## src/rtl/cc_fill_unit_nway_pkg.sv

```systemverilog
// Shared types and constants for the N-way line-fill unit.
// Holds the fill FSM state encoding, AXI response codes, victim LFSR constants
// and helpers deriving beat count, tag width and way-index width from parameters.
package cc_fill_pkg;

    typedef enum logic [1:0] {
        IDLE  = 2'd0,
        FILL  = 2'd1,
        DROP  = 2'd2,
        WRITE = 2'd3
    } fill_state_e;

    localparam logic [1:0] RESP_OKAY   = 2'b00;
    localparam logic [1:0] RESP_EXOKAY = 2'b01;
    localparam logic [1:0] RESP_SLVERR = 2'b10;
    localparam logic [1:0] RESP_DECERR = 2'b11;
    // Both SLVERR and DECERR carry bit 1, so that bit alone flags an error.
    localparam int         RESP_ERR_BIT = 1;

    // x^8 + x^6 + x^5 + x^4 + 1 -> feedback from bits 7, 5, 4, 3.
    localparam logic [7:0] LFSR_SEED = 8'hA5;
    localparam logic [7:0] LFSR_TAPS = 8'hB8;

    function automatic int beats_f(input int data_w, input int line_bytes);
        return (line_bytes * 8) / data_w;
    endfunction

    function automatic int tag_w_f(input int addr_w, input int index_w, input int line_bytes);
        return addr_w - index_w - $clog2(line_bytes);
    endfunction

    function automatic int way_w_f(input int num_ways);
        return (num_ways > 1) ? $clog2(num_ways) : 1;
    endfunction

endpackage

```

## src/rtl/cc_fill_unit_nway_if.sv

```systemverilog
// Bundle of R-channel, miss-FIFO and SRAM-write signals of the fill unit.
// master: the fill unit side; slave: memory / FIFO / SRAM environment side.
// Widths follow the same parameters as the fill unit it connects to.
interface cc_fill_if
    import cc_fill_pkg::*;
#(
    parameter int ADDR_W     = 32,
    parameter int DATA_W     = 64,
    parameter int LINE_BYTES = 64,
    parameter int INDEX_W    = 8,
    parameter int NUM_WAYS   = 2
);
    localparam int TAG_W = tag_w_f(ADDR_W, INDEX_W, LINE_BYTES);
    localparam int WAY_W = way_w_f(NUM_WAYS);

    logic [DATA_W-1:0]       mem_rdata_i;
    logic [1:0]              mem_rresp_i;
    logic                    mem_rlast_i;
    logic                    mem_rvalid_i;
    logic                    mem_rready_o;
    logic                    miss_addr_fifo_empty_i;
    logic [ADDR_W-1:0]       miss_addr_fifo_rdata_i;
    logic                    miss_addr_fifo_rden_o;
    logic                    wren_o;
    logic                    wready_i;
    logic [WAY_W-1:0]        wway_o;
    logic [INDEX_W-1:0]      waddr_o;
    logic [TAG_W:0]          wdata_tag_o;
    logic [LINE_BYTES*8-1:0] wdata_data_o;
    logic                    fill_err_o;

    modport master (
        input  mem_rdata_i, mem_rresp_i, mem_rlast_i, mem_rvalid_i,
        input  miss_addr_fifo_empty_i, miss_addr_fifo_rdata_i, wready_i,
        output mem_rready_o, miss_addr_fifo_rden_o, wren_o, wway_o,
        output waddr_o, wdata_tag_o, wdata_data_o, fill_err_o
    );

    modport slave (
        output mem_rdata_i, mem_rresp_i, mem_rlast_i, mem_rvalid_i,
        output miss_addr_fifo_empty_i, miss_addr_fifo_rdata_i, wready_i,
        input  mem_rready_o, miss_addr_fifo_rden_o, wren_o, wway_o,
        input  waddr_o, wdata_tag_o, wdata_data_o, fill_err_o
    );

endinterface

```

## src/rtl/cc_fill_unit_nway_lfsr.sv

```systemverilog
// Victim-way selector: 8-bit Fibonacci LFSR, way taken from its low bits.
// Ports: clk, rst (sync, active high), advance_i (step once), way_o (victim way).
// Latency: way_o changes the cycle after advance_i; no backpressure of its own.
module cc_way_lfsr
    import cc_fill_pkg::*;
#(
    parameter int NUM_WAYS = 2
) (
    input  logic                          clk,
    input  logic                          rst,
    input  logic                          advance_i,
    output logic [way_w_f(NUM_WAYS)-1:0]  way_o
);
    localparam int WAY_W = way_w_f(NUM_WAYS);

    logic [7:0] lfsr_q;
    logic [7:0] lfsr_d;

    always_comb begin
        lfsr_d = lfsr_q;
        if (advance_i) begin
            lfsr_d = {lfsr_q[6:0], ^(lfsr_q & LFSR_TAPS)};
        end
    end

    always_ff @(posedge clk) begin
        if (rst) begin
            lfsr_q <= LFSR_SEED;
        end else begin
            lfsr_q <= lfsr_d;
        end
    end

    // A direct-mapped cache has only way 0.
    assign way_o = (NUM_WAYS > 1) ? lfsr_q[WAY_W-1:0] : '0;

endmodule

```

## src/rtl/cc_fill_unit_nway.sv

```systemverilog
// Line-fill unit: gathers a critical-word-first R burst into a line, writes tag+line to an N-way SRAM.
// Ports: clk/rst plus bus (R channel in, miss-FIFO head/pop, SRAM write request/ready, fill error pulse).
// Latency: write request one cycle after the last beat; R is back-pressured (rready=0) while a write stalls.
module cc_fill_unit_nway
    import cc_fill_pkg::*;
#(
    parameter int ADDR_W     = 32,
    parameter int DATA_W     = 64,
    parameter int LINE_BYTES = 64,
    parameter int INDEX_W    = 8,
    parameter int NUM_WAYS   = 2
) (
    input logic       clk,
    input logic       rst,
    cc_fill_if.master bus
);
    localparam int BEATS = beats_f(DATA_W, LINE_BYTES);
    localparam int OFF_W = $clog2(LINE_BYTES);
    localparam int TAG_W = tag_w_f(ADDR_W, INDEX_W, LINE_BYTES);
    localparam int WAY_W = way_w_f(NUM_WAYS);
    localparam int LSB   = $clog2(DATA_W / 8);
    localparam int BW    = (BEATS > 1) ? $clog2(BEATS) : 1;
    localparam logic [BW-1:0] LAST_CNT = BW'(BEATS - 1);

    fill_state_e state_q, state_d;

    logic [BW-1:0]                 cnt_q, base_q;
    logic                          err_q;
    logic [BEATS-1:0][DATA_W-1:0]  line_q;
    logic [TAG_W-1:0]              tag_q;
    logic [INDEX_W-1:0]            idx_q;

    logic [BW-1:0]    head_base, cnt_cur, base_cur, wsel;
    logic             in_idle, err_now, at_last;
    logic             rready, rhs, fill_bad, in_write, commit;
    logic [WAY_W-1:0] way;

    // Only offset bits above the beat size and the error bit of rresp matter.
    logic unused_bits;
    assign unused_bits = ^{bus.miss_addr_fifo_rdata_i, bus.mem_rresp_i[0]};

    if (BEATS > 1) begin : g_base
        assign head_base = bus.miss_addr_fifo_rdata_i[LSB +: BW];
    end else begin : g_base_one
        assign head_base = '0;
    end

    // In IDLE the first beat is consumed straight off the FIFO head, so count,
    // base and error history are taken as fresh rather than from the registers.
    always_comb begin
        in_idle  = (state_q == IDLE);
        cnt_cur  = in_idle ? '0 : cnt_q;
        base_cur = in_idle ? head_base : base_q;
        wsel     = base_cur + cnt_cur;   // BEATS is a power of 2: truncation is the wrap
        err_now  = (~in_idle & err_q) | bus.mem_rresp_i[RESP_ERR_BIT];
        at_last  = (cnt_cur == LAST_CNT);
    end

    // ---- FSM: state register ----
    always_ff @(posedge clk) begin
        if (rst) begin
            state_q <= IDLE;
        end else begin
            state_q <= state_d;
        end
    end

    // ---- FSM: next state ----
    always_comb begin
        state_d = state_q;
        unique case (state_q)
            IDLE, FILL: begin
                if (rhs) begin
                    if (bus.mem_rlast_i) begin
                        state_d = (at_last && !err_now) ? WRITE : IDLE;
                    end else begin
                        state_d = at_last ? DROP : FILL;
                    end
                end
            end
            DROP: begin
                if (rhs && bus.mem_rlast_i) begin
                    state_d = IDLE;
                end
            end
            WRITE: begin
                if (bus.wready_i) begin
                    state_d = IDLE;
                end
            end
            default: state_d = IDLE;
        endcase
    end

    // ---- FSM: outputs ----
    always_comb begin
        rready   = 1'b0;
        in_write = 1'b0;
        if (!rst) begin
            unique case (state_q)
                IDLE:       rready = ~bus.miss_addr_fifo_empty_i;
                FILL, DROP: rready = 1'b1;
                WRITE:      in_write = 1'b1;
                default:    rready = 1'b0;
            endcase
        end
        rhs      = rready & bus.mem_rvalid_i;
        // Any terminating beat other than a clean last beat discards the fill.
        fill_bad = rhs & bus.mem_rlast_i & ((state_q == DROP) | ~at_last | err_now);
        commit   = in_write & bus.wready_i;

        bus.mem_rready_o          = rready;
        bus.fill_err_o            = fill_bad;
        bus.miss_addr_fifo_rden_o = fill_bad | commit;
        bus.wren_o                = in_write;
        bus.wway_o                = in_write ? way : '0;
        bus.waddr_o               = in_write ? idx_q : '0;
        bus.wdata_tag_o           = in_write ? {1'b1, tag_q} : '0;
        bus.wdata_data_o          = in_write ? line_q : '0;
    end

    // ---- Line assembly ----
    always_ff @(posedge clk) begin
        if (rst) begin
            cnt_q  <= '0;
            err_q  <= 1'b0;
            line_q <= '0;
            tag_q  <= '0;
            idx_q  <= '0;
            base_q <= '0;
        end else if (rhs && state_q != DROP) begin
            line_q[wsel] <= bus.mem_rdata_i;
            cnt_q        <= cnt_cur + 1'b1;
            err_q        <= err_now;
            if (in_idle) begin
                tag_q  <= bus.miss_addr_fifo_rdata_i[ADDR_W-1 -: TAG_W];
                idx_q  <= bus.miss_addr_fifo_rdata_i[OFF_W +: INDEX_W];
                base_q <= head_base;
            end
        end
    end

    cc_way_lfsr #(
        .NUM_WAYS (NUM_WAYS)
    ) u_lfsr (
        .clk       (clk),
        .rst       (rst),
        .advance_i (commit),
        .way_o     (way)
    );

endmodule

```

## src/flat_wrapper.sv

```systemverilog
// flat-port wrapper written by rule: the top's interface ports become plain ports
module cc_fill_unit_nway_flat import cc_fill_pkg::*;
#(
    parameter int ADDR_W     = 32,
    parameter int DATA_W     = 64,
    parameter int LINE_BYTES = 64,
    parameter int INDEX_W    = 8,
    parameter int NUM_WAYS   = 2
)
  (clk, rst, bus_mem_rdata_i, bus_mem_rresp_i, bus_mem_rlast_i, bus_mem_rvalid_i, bus_miss_addr_fifo_empty_i, bus_miss_addr_fifo_rdata_i, bus_wready_i, bus_mem_rready_o, bus_miss_addr_fifo_rden_o, bus_wren_o, bus_wway_o, bus_waddr_o, bus_wdata_tag_o, bus_wdata_data_o, bus_fill_err_o);
  cc_fill_if #(.ADDR_W(ADDR_W), .DATA_W(DATA_W), .LINE_BYTES(LINE_BYTES), .INDEX_W(INDEX_W), .NUM_WAYS(NUM_WAYS)) bus_i ();
  input logic clk;
  input logic rst;
  input wire logic [$bits(bus_i.mem_rdata_i)-1:0] bus_mem_rdata_i;
  input wire logic [$bits(bus_i.mem_rresp_i)-1:0] bus_mem_rresp_i;
  input wire logic [$bits(bus_i.mem_rlast_i)-1:0] bus_mem_rlast_i;
  input wire logic [$bits(bus_i.mem_rvalid_i)-1:0] bus_mem_rvalid_i;
  input wire logic [$bits(bus_i.miss_addr_fifo_empty_i)-1:0] bus_miss_addr_fifo_empty_i;
  input wire logic [$bits(bus_i.miss_addr_fifo_rdata_i)-1:0] bus_miss_addr_fifo_rdata_i;
  input wire logic [$bits(bus_i.wready_i)-1:0] bus_wready_i;
  output wire logic [$bits(bus_i.mem_rready_o)-1:0] bus_mem_rready_o;
  output wire logic [$bits(bus_i.miss_addr_fifo_rden_o)-1:0] bus_miss_addr_fifo_rden_o;
  output wire logic [$bits(bus_i.wren_o)-1:0] bus_wren_o;
  output wire logic [$bits(bus_i.wway_o)-1:0] bus_wway_o;
  output wire logic [$bits(bus_i.waddr_o)-1:0] bus_waddr_o;
  output wire logic [$bits(bus_i.wdata_tag_o)-1:0] bus_wdata_tag_o;
  output wire logic [$bits(bus_i.wdata_data_o)-1:0] bus_wdata_data_o;
  output wire logic [$bits(bus_i.fill_err_o)-1:0] bus_fill_err_o;
  assign bus_i.mem_rdata_i = bus_mem_rdata_i;
  assign bus_i.mem_rresp_i = bus_mem_rresp_i;
  assign bus_i.mem_rlast_i = bus_mem_rlast_i;
  assign bus_i.mem_rvalid_i = bus_mem_rvalid_i;
  assign bus_i.miss_addr_fifo_empty_i = bus_miss_addr_fifo_empty_i;
  assign bus_i.miss_addr_fifo_rdata_i = bus_miss_addr_fifo_rdata_i;
  assign bus_i.wready_i = bus_wready_i;
  assign bus_mem_rready_o = bus_i.mem_rready_o;
  assign bus_miss_addr_fifo_rden_o = bus_i.miss_addr_fifo_rden_o;
  assign bus_wren_o = bus_i.wren_o;
  assign bus_wway_o = bus_i.wway_o;
  assign bus_waddr_o = bus_i.waddr_o;
  assign bus_wdata_tag_o = bus_i.wdata_tag_o;
  assign bus_wdata_data_o = bus_i.wdata_data_o;
  assign bus_fill_err_o = bus_i.fill_err_o;
  cc_fill_unit_nway #(.ADDR_W(ADDR_W), .DATA_W(DATA_W), .LINE_BYTES(LINE_BYTES), .INDEX_W(INDEX_W), .NUM_WAYS(NUM_WAYS)) u_core (.clk(clk), .rst(rst), .bus(bus_i));
endmodule
```

## config.mk

```make
export PLATFORM = ihp-sg13g2
export DESIGN_NAME = cc_fill_unit_nway_flat
export DESIGN_NICKNAME = d
export VERILOG_FILES = /design/src/rtl/cc_fill_unit_nway_pkg.sv /design/src/rtl/cc_fill_unit_nway_if.sv /design/src/rtl/cc_fill_unit_nway_lfsr.sv /design/src/rtl/cc_fill_unit_nway.sv /design/src/flat_wrapper.sv
export SDC_FILE = /design/constraint.sdc
export NUM_CORES = 1
export LEC_CHECK = 0
export BUFFER_PORTS_ARGS = -buffer_cell sg13g2_buf_2
export CAP_MARGIN = 20
export CORE_MARGIN = 20
export CORE_UTILIZATION = 45
export DETAILED_ROUTE_END_ITERATION = 6
export PLACE_DENSITY = 0.72
export SLEW_MARGIN = 40
export SYNTH_ARGS = -nofsm -noshare
export SYNTH_HDL_FRONTEND = slang
export SYNTH_HIERARCHICAL = 1
export SYNTH_SLANG_ARGS = --single-unit
```

## constraint.sdc

```tcl
create_clock -name clk -period 2.2 [get_ports clk]
set_input_delay 0.33 -clock clk [delete_from_list [all_inputs] [get_ports clk]]
set_output_delay 0.33 -clock clk [all_outputs]
set_load 0.05 [all_outputs]
```

==> results.json, run 1 <==
{
  "endpoint_kind": "primary output",
  "finalPower_mw": 24.6,
  "min_from": "bus_miss_addr_fifo_rdata_i[24]",
  "synthCells": 2817,
  "clkPwrFrac": 0.390,
  "grt_max_degree": 17,
  "ys_types": 41,
  "p_sw_frac": 0.158,
  "clock_latency_ps": 340,
  "dp.final_hpwl_um": 103000,
  "h-tree-depth": 4,
  "dp_cells": 4093,
  "ir_drop_mv": 11.1,
  "holdCritPathClass": "input pin to flop",
  "synth_top_area_share": 0.508,
  "synth-main-ff-cell": "dfrbpq_1",
  "fin_nets": 4287,
  "vias": 22500,
  "ctsRootBufferMaster": "buf_16",
  "clock_skew_ps": 6.65,
  "clk_pin_slew_ps": 30,
  "ioPinCount": 648,
  "clock_sinks": 555,
  "path_max_fanout": 8,
  "ys_ff_latch": 555,
  "fanout_violations": 1,
  "critPathArrivalTime_ps": 1650,
  "antenna_found_initial": 1,
  "crit_type": "flop to primary output",
  "portBuffers": 643,
  "setup_slack_ps": 225,
  "postCtsHoldBufs": 0,
  "worst_slew_pin_slew_ps": 588,
  "gp_congestion": 0.633,
  "clock_tree.buffer_depth": 3,
  "min_period_ps": 1980,
  "p_int_mw": 20.7,
  "synth_area_mm2": 0.0535,
  "period_share": 0.898,
  "hold_viol_final": 0,
  "dr.pass1.iters": 4,
  "run_status": "finished, violations left",
  "setup_viol": 0,
  "maxSlewHeadroom": 0.766,
  "stdcell_area_mm2": 0.0660,
  "area_delta_synth_final_pct": 23.4,
  "drc_errors": 0,
  "grt_pass1_vias": 23400,
  "cts_tree": "built",
  "ant_nets": 0,
  "layout-drive-gt1-share": 0.200,
  "instances_no_fill": 4192,
  "final_util": 0.564,
  "grt_overflow": 0,
  "groute.usage.overall": 0.110,
  "nWellTaps": 0,
  "final-max-slew-violation-count": 0,
  "yosysTopAreaCell": "dfrbpq_1",
  "num_rows": 90,
  "violations": "fanout limit",
  "rsz0062_at_grt": "false",
  "crit_start": "u_core/state_q[0]$_SDFFE_PP0P_",
  "p_comb_frac": 0.042,
  "total_leakage_power_nw": 3630,
  "post-place-ws_ps": 195,
  "wire_per_inst_um": 30.7,
  "p_sw_mw": 3.90,
  "max_freq_mhz": 506,
  "dpl-instance-area_mm2": 0.0615,
  "antennaDiodeCount": 0,
  "seq_area_frac_synth": 0.508,
  "synth.avg_cell_area_um2": 19.0,
  "yosys-top-cells-count": "dfrbpq_1 (555), and2_1 (542), nor2b_1 (437)",
  "p_per_area_mw_per_mm2": 373,
  "synth_area_leaders": "dfrbpq_1 (51%), mux2_1 (13%), and2_1 (9.2%), nor2b_1 (7.4%), buf_8 (4.1%)",
  "fin_setup_tns_ps": 0,
  "die_area_mm2": 0.148,
  "r2r_start": "u_core/cnt_q[2]$_SDFFE_PP0P_",
  "critical_path_required_ps": 1870,
  "pwr-share-seq": 0.568,
  "dr.first_iter.drc_count": 1172,
  "fill_cells": 6219,
  "initial_core_util": 0.457,
  "fp.dieW_um": 385,
  "drv_cap": 0,
  "cts_buffers": 87,
  "core-area_mm2": 0.117,
  "wirelength_um": 129000,
  "holdWs_ps": 163,
  "ys.warnings.count": 5,
  "grt_pass1_wl_um": 186000,
  "via_per_inst": 5.37,
  "synth.most_common_cell": "dfrbpq_1",
  "dieHeight_um": 385,
  "start_kind": "flop"
}
[power groups by stage]
stage | Combinational [mW] | Clock, mW | Sequential [mW]
global route | 1.13 | 10.0 | 14.0
finish | 1.03 | 9.61 | 14.0
CTS | 1.01 | 9.67 | 14.0
global placement | 0.992 | 0 | 14.1
floorplan | 0.881 | 0 | 14.1
detailed placement | 1.00 | 0 | 14.1
[metal layers]
layer	wire, um	GRT usage	vias up
Metal1	-	-	11900
Metal2	67200	0.263	10300
Metal3	58800	0.182	352
Metal4	2570	0.00221	2
Metal5	0	0	-
[worst paths after layout]
path	cells after the start	endpoint	slack [ps]
worst max-delay path	9	bus_wdata_data_o[264]	220
worst max register to register	7	u_core/line_q[29]$_SDFFE_PP0P_	250
worst min register to register	2	u_core/tag_q[10]$_SDFFE_PP0P_	290
worst min-delay path	3	u_core/tag_q[10]$_SDFFE_PP0P_	160
[cells by family after synthesis]
group           after synthesis  synth area share
mux                         389             0.132
other cells                   2          0.000271
xor+xnor                      9           0.00244
compound gates              311            0.0532
simple gates               1232             0.208
flops                       555             0.508
buf+inv                     319            0.0954
[sequential cells by signal (all words and copies together) (netlist names)]
register	flops
u_core/idx_q	8
u_core/line_q	512
u_core/cnt_q	3
u_core/err_q	1
u_core/base_q	3
u_core/tag_q	18
u_core/state_q	2
u_core/u_lfsr/lfsr_q	8
[timing repair]
action | CTS | global route
hold endpoints to repair | 0 | 0
gates resized for setup | 1 | 5
pin swaps | 0 | 1
endpoints found under the setup margin | 24 | 39
setup buffers | 0 | 1
[layout make-up]
type / count / area, um2 / area share
repair buffers: 1039 / 9130 / 0.138
multi-input cells: 1941 / 21200 / 0.321
tie cells: 555 / 4030 / 0.0610
flip-flops and latches: 555 / 27200 / 0.412
inverters: 4 / 23.6 / 0.000357
clock buffers: 98 / 4450 / 0.0673
[worst max-delay path, stage by stage (launching register included)]
cell and delay [ps]:
dfrbpq_2 230, nand2_1 110, nor2_2 130, buf_4 160
buf_16 90, buf_8 70, buf_2 110, buf_4 130
and2_1 110, buf_2 160
[cells in the final DEF, fill, tap and decap left out, drive strengths merged]
cell type and count:
a21o 2, nand2 69, xor2 2, nor4 2
and2 542, nand3b 1, inv 4, or4 1
nor2b 440, nor2 12, and3 2, xnor2 7
tiehi 555, nand4 2, nor3 11, nand3 134
or2 6, a221oi 1, or3 2, buf 1137
a21oi 169, dfrbpq 555, o21ai 135, a22oi 4
nand2b 8, mux2 389
Power figures use the tool's default switching activity.
==> inputs of run 2 (changes only) <==
==> constraint.sdc (replaced) <==
create_clock -name clk -period 2.4 [get_ports clk]
set_input_delay 0.36 -clock clk [delete_from_list [all_inputs] [get_ports clk]]
set_output_delay 0.36 -clock clk [all_outputs]
set_load 0.05 [all_outputs]
==> results.json, run 2 (synthesis results as in run 1) <==
{
  "run_status": "finished, violations left",
  "violations": "fanout limit",
  "routed-wl-metal4_um": 2350,
  "period_share": 0.899,
  "crit_type": "flop to primary output",
  "grt_pass1_wl_um": 186000,
  "portBuffers": 643,
  "cp_common_cell": "buf_2",
  "ant_nets": 0,
  "dieHeight_um": 385,
  "antennaDiodeCount": 0,
  "vias": 22400,
  "slowest_stage": "dfrbpq_1",
  "ctsRootBufferMaster": "buf_16",
  "p_int_mw": 19.0,
  "gp_congestion": 0.637,
  "clkPwrFrac": 0.390,
  "max_freq_mhz": 464,
  "final-max-slew-violation-count": 0,
  "area_delta_synth_final_pct": 22.7,
  "total_leakage_power_nw": 3640,
  "finalPower_mw": 22.6,
  "final_common_cell": "buf_2",
  "critPathBufInv": 7,
  "dp.final_hpwl_um": 103000,
  "path_delay_family": "buffers and inverters",
  "p_comb_frac": 0.041,
  "die_area_mm2": 0.148,
  "holdCritPathClass": "input pin to flop",
  "path_max_fanout": 8,
  "maxSlewHeadroom": 0.845,
  "num_rows": 90,
  "holdWs_ps": 189,
  "cts_buffers": 87,
  "grt_max_degree": 17,
  "grt_overflow": 0,
  "critPathArrivalTime_ps": 1800,
  "grt_pass1_vias": 23400,
  "largest_register_ffs": 512,
  "antenna_found_initial": 0,
  "fin_setup_tns_ps": 0,
  "rsz0062_at_grt": "false",
  "dp_cells": 4075,
  "clk_pin_slew_ps": 20,
  "nWellTaps": 0,
  "drv_cap": 0,
  "instances_no_fill": 4173,
  "p_per_area_mw_per_mm2": 344,
  "pwr-share-seq": 0.568,
  "top_regs": "u_core/line_q x512, u_core/tag_q x18",
  "setup_slack_ps": 243,
  "critical_path_required_ps": 2040,
  "clock_sinks": 555,
  "min_period_ps": 2160,
  "h-tree-depth": 4,
  "p_sw_mw": 3.58,
  "fanout_violations": 1,
  "setup_viol": 0,
  "drc_errors": 0,
  "metal3_length_um": 59200,
  "wire_per_inst_um": 30.9,
  "layout-drive-gt1-share": 0.193,
  "top_layer": "Metal5",
  "ir_drop_mv": 6.03,
  "clock_latency_ps": 360,
  "post-place-ws_ps": 165,
  "via_per_inst": 5.38,
  "stdcell_area_mm2": 0.0656,
  "endpoint_kind": "primary output",
  "final_cell_mix": "buf_2 (672), dfrbpq_1 (555), tiehi (555)",
  "routedLengthmetal2_um": 67400,
  "post-cts-setup-buffer-count": 0,
  "final_util": 0.560,
  "core-area_mm2": 0.117,
  "hold_viol_final": 0,
  "initial_core_util": 0.457,
  "clock_skew_ps": 28.8,
  "dr.first_iter.drc_count": 1207,
  "groute.usage.overall": 0.110,
  "ioPinCount": 648,
  "dr.pass1.iters": 4,
  "wirelength_um": 129000,
  "max_stage_delay_ps": 220,
  "largest-register": "u_core/line_q",
  "dpl-instance-area_mm2": 0.0612,
  "crit_chain": "buf_2 > nand2_1 > nor2_1 > buf_8 > buf_8 > buf_2 > buf_1 > buf_1 > and2_1 > buf_2",
  "clock_tree.buffer_depth": 3,
  "fin_nets": 4268,
  "start_kind": "flop",
  "fp.dieW_um": 385,
  "worst_slew_pin_slew_ps": 389,
  "fill_cells": 6275,
  "p_sw_frac": 0.158,
  "cts_tree": "built"
}
==> run 2: layout make-up <==
| type | count | area (um2) | area share |
|---|---|---|---|
| Clock buffer | 98 | 4450 | 0.0677 |
| Inverter | 4 | 23.6 | 0.000359 |
| Multi-Input combinational cell | 1941 | 21200 | 0.323 |
| Sequential cell | 555 | 27200 | 0.414 |
| Tie cell | 555 | 4030 | 0.0614 |
| Timing Repair Buffer | 1020 | 8740 | 0.133 |
==> run 2: worst paths after layout <==
kind | from | endpoint | slack, ps | depth (start not counted)
setup reg to reg | u_core/state_q[0]$_SDFFE_PP0P_ | u_core/line_q[3]$_SDFFE_PP0P_ | 250 | 7
setup / recovery | u_core/state_q[1]$_SDFFE_PP0P_ | bus_wdata_data_o[471] | 240 | 10
hold / removal | bus_miss_addr_fifo_rdata_i[21] | u_core/tag_q[7]$_SDFFE_PP0P_ | 190 | 3
hold reg to reg | u_core/tag_q[16]$_SDFFE_PP0P_ | u_core/tag_q[16]$_SDFFE_PP0P_ | 300 | 2
==> run 2: tightest hold or removal path: cells and delay by family <==
family / cells / cell delay (ps)
and+or+nand+nor: 1 / 30
buffers and inverters: 1 / 60
AOI/OAI and AO/OA: 1 / 50
==> run 2: per-layer routing <==
| metal | global-route usage | up-vias |
|---|---|---|
| Metal5 | 0 | - |
| Metal4 | 0.000623 | 4 |
| Metal3 | 0.183 | 370 |
| Metal2 | 0.264 | 10200 |
| Metal1 | - | 11800 |
==> run 2: timing repair <==
action	CTS	global route
endpoints found under the setup margin	0	40
resized for setup	0	3
hold buffers	0	0
==> run 2: power groups by stage <==
| stage | combinational (mW) | clock [mW] | sequential (mW) |
|---|---|---|---|
| after floorplan | 0.808 | 0 | 12.9 |
| after global placement | 0.902 | 0 | 12.9 |
| after detailed placement | 0.911 | 0 | 12.9 |
| after CTS | 0.917 | 8.87 | 12.8 |
| after global routing | 1.03 | 9.22 | 12.8 |
| final | 0.933 | 8.82 | 12.8 |
==> inputs of run 3 (changes only) <==
--- a/config.mk
+++ b/config.mk
@@ -5,13 +5,14 @@
 export SDC_FILE = /design/constraint.sdc
 export NUM_CORES = 1
 export LEC_CHECK = 0
+export ABC_AREA = 1
 export BUFFER_PORTS_ARGS = -buffer_cell sg13g2_buf_2
 export CAP_MARGIN = 20
 export CORE_MARGIN = 20
 export CORE_UTILIZATION = 45
 export DETAILED_ROUTE_END_ITERATION = 6
-export PLACE_DENSITY = 0.72
-export SLEW_MARGIN = 40
+export PLACE_DENSITY = 0.71
+export SLEW_MARGIN = 20
 export SYNTH_ARGS = -nofsm -noshare
 export SYNTH_HDL_FRONTEND = slang
 export SYNTH_HIERARCHICAL = 1
==> constraint.sdc (replaced) <==
create_clock -name clk -period 2.5 [get_ports clk]
set_input_delay 0.375 -clock clk [delete_from_list [all_inputs] [get_ports clk]]
set_output_delay 0.375 -clock clk [all_outputs]
set_load 0.05 [all_outputs]
==> results.json, run 3 <==
{
  "holdCritPathClass": "input pin to flop",
  "post-cts-setup-buffer-count": 0,
  "path_delay_family": "simple AND/OR/NAND/NOR gates",
  "pwr-share-seq": 0.542,
  "metal3_length_um": 71000,
  "p_sw_frac": 0.181,
  "slowest_stage": "xnor2_1",
  "wire_per_inst_um": 27.0,
  "clock_sinks": 555,
  "synth-main-ff-cell": "dfrbpq_1",
  "violations": "fanout limit",
  "largest-register": "u_core/line_q",
  "via_per_inst": 5.29,
  "max_freq_mhz": 437,
  "clkPwrFrac": 0.374,
  "metal2_usage": 0.276,
  "ant_nets": 0,
  "ys.warnings.count": 5,
  "setup_slack_ps": 211,
  "fanout_violations": 1,
  "wirelength_um": 157000,
  "busiest_layer": "Metal2",
  "dp_cells": 5724,
  "seq_area_frac_synth": 0.428,
  "maxSlewHeadroom": 0.837,
  "setup_viol": 0,
  "use_metal3": 0.189,
  "dr.pass1.iters": 5,
  "hold_depth": 3,
  "layout-drive-gt1-share": 0.308,
  "p_per_area_mw_per_mm2": 299,
  "synth.most_common_cell": "inv_1",
  "gp_congestion": 0.582,
  "num_rows": 98,
  "endpoint_kind": "flop",
  "final_cell_mix": "buf_2 (691), inv_1 (627), nand2_1 (555), dfrbpq_1 (555), tiehi (555)",
  "grt_pass1_wl_um": 230000,
  "cts-resized-gates": 0,
  "run_status": "finished, violations left",
  "yosysTopAreaCell": "dfrbpq_1",
  "top_regs": "u_core/line_q x512, u_core/tag_q x18",
  "final_common_cell": "buf_2",
  "p_comb_frac": 0.083,
  "ys_types": 28,
  "grt_max_degree": 17,
  "fin_nets": 5917,
  "crit_chain": "nor2_2 > buf_1 > nand2_1 > o21ai_1 > nor2_1 > nor2b_2 > xnor2_1 > nand3_1 > buf_2 > buf_8 > buf_2 > nand2_2 > nor2b_2",
  "synth_area_leaders": "dfrbpq_1 (43%), nor2b_2 (9.7%), nand4_1 (8.8%), nand2_2 (8.3%), nand2_1 (6.3%)",
  "synth_area_mm2": 0.0635,
  "groute.usage.overall": 0.115,
  "nWellTaps": 0,
  "synth.avg_cell_area_um2": 14.8,
  "ys_ff_latch": 555,
  "max_stage_delay_ps": 340,
  "ir_drop_mv": 26.7,
  "use_metal4": 0.00291,
  "critPathBufInv": 4,
  "ioPinCount": 648,
  "antenna_found_initial": 0,
  "cp.depth": 13,
  "routed-wl-metal4_um": 5270,
  "rsz0062_at_grt": "false",
  "dp.final_hpwl_um": 128000,
  "largest_register_ffs": 512,
  "die_area_mm2": 0.173,
  "clock_latency_ps": 340,
  "hold_viol_final": 0,
  "finalPower_mw": 22.8,
  "cts_buffers": 87,
  "post-place-ws_ps": 127,
  "critPathArrivalTime_ps": 2510,
  "ctsRootBufferMaster": "buf_16",
  "fill_cells": 7915,
  "antennaDiodeCount": 0,
  "h-tree-depth": 4,
  "grt_pass1_vias": 31300,
  "synth_top_area_share": 0.428,
  "critical_path_required_ps": 2720,
  "initial_core_util": 0.456,
  "clk_pin_slew_ps": 20,
  "final-max-slew-violation-count": 0,
  "worst_slew_pin_slew_ps": 409,
  "ff2ff_path_depth": 13,
  "drv_cap": 0,
  "core-area_mm2": 0.139,
  "routedLengthmetal2_um": 80900,
  "portBuffers": 643,
  "yosys-top-cells-count": "inv_1 (627), dfrbpq_1 (555), nand2_1 (555)",
  "p_sw_mw": 4.12,
  "crit_type": "flop to flop",
  "synthCells": 4290,
  "clock_tree.buffer_depth": 3,
  "start_kind": "flop",
  "multi_input_area_mm2": 0.0265,
  "clock_skew_ps": 9.20,
  "area_delta_synth_final_pct": 20.2,
  "fin_setup_tns_ps": 0,
  "path_max_fanout": 8,
  "dr.first_iter.drc_count": 1553,
  "min_period_ps": 2290,
  "period_share": 0.916,
  "fp.dieW_um": 416,
  "register_area_mm2": 0.0272,
  "cts_tree": "built",
  "p_int_mw": 18.7,
  "total_leakage_power_nw": 4370,
  "instances_no_fill": 5822,
  "grt_overflow": 0,
  "dieHeight_um": 416,
  "postCtsHoldBufs": 0,
  "vias": 30800,
  "drc_errors": 0
}
## run 3: changes by cell type in the layout (fill, tap and decap cells not counted), moves of 191 or more
cell	delta
nand2_2	+484
nor2_1	+511
buf_1	+191
nand2_1	+486
nor2b_1	-377
and2_1	-541
inv_1	+624
mux2_1	-380
nand4_1	+510
nor2b_2	+480
## run 3: worst paths after layout
| path | startpoint | end | slack [ps] |
|---|---|---|---|
| setup reg to reg | u_core/state_q[1]$_SDFFE_PP0P_ | u_core/line_q[401]$_SDFFE_PP0P_ | 210 |
| setup / recovery | u_core/state_q[1]$_SDFFE_PP0P_ | u_core/line_q[401]$_SDFFE_PP0P_ | 210 |
| hold / removal | bus_miss_addr_fifo_rdata_i[23] | u_core/tag_q[9]$_SDFFE_PP0P_ | 200 |
| hold reg to reg | u_core/u_lfsr/lfsr_q[2]$_SDFFE_PP1P_ | u_core/u_lfsr/lfsr_q[2]$_SDFFE_PP1P_ | 300 |
## run 3: power groups by stage
stage	clock network (mW)	registers (mW)	logic, mW
final	8.53	12.4	1.90
after global routing	8.91	12.4	2.08
after CTS	8.58	12.4	1.86
after detailed placement	0	12.5	1.85
after global placement	0	12.4	1.82
after floorplan	0	12.4	1.59
## run 3: cell families after synthesis
logic type | synth area share
other | 0.000229
XOR/XNOR | 0.00137
AO/OA/AOI/OAI | 0.0140
buffers and inverters | 0.153
AND/OR/NAND/NOR | 0.403
flip-flops | 0.428
## run 3: worst reg2reg max path, stage delays in order (launching register included)
cell and delay [ps]:
dfrbpq_1 230, nor2_2 200, buf_1 190, nand2_1 70
o21ai_1 70, nor2_1 70, nor2b_2 70, xnor2_1 340
nand3_1 280, buf_2 200, buf_8 130, buf_2 170
nand2_2 60, nor2b_2 100
## run 3: final cells by class
class                           count  share of cell area
Multi-Input combinational cell   2740               0.348
Timing Repair Buffer             1244               0.140
Sequential cell                   555               0.356
Tie cell                          555              0.0528
Inverter                          630              0.0452
Clock buffer                       98              0.0583
## run 3: through the flow
stage	utilization	cell area, um2	hold WS [ps]
5_1_grt	0.549	76300	98.4
2_1_floorplan	-	67500	272
6_report	0.549	76300	198
3_3_place_gp	0.517	71800	289
3_5_place_dp	0.517	71800	299
4_1_cts	0.549	76300	102
## run 3: metal layers
metal | vias up | share of wire
Metal3 | 849 | 0.45
Metal4 | 24 | 0.033
Metal5 | - | 0.00091
Metal1 | 16200 | -
Metal2 | 13700 | 0.51
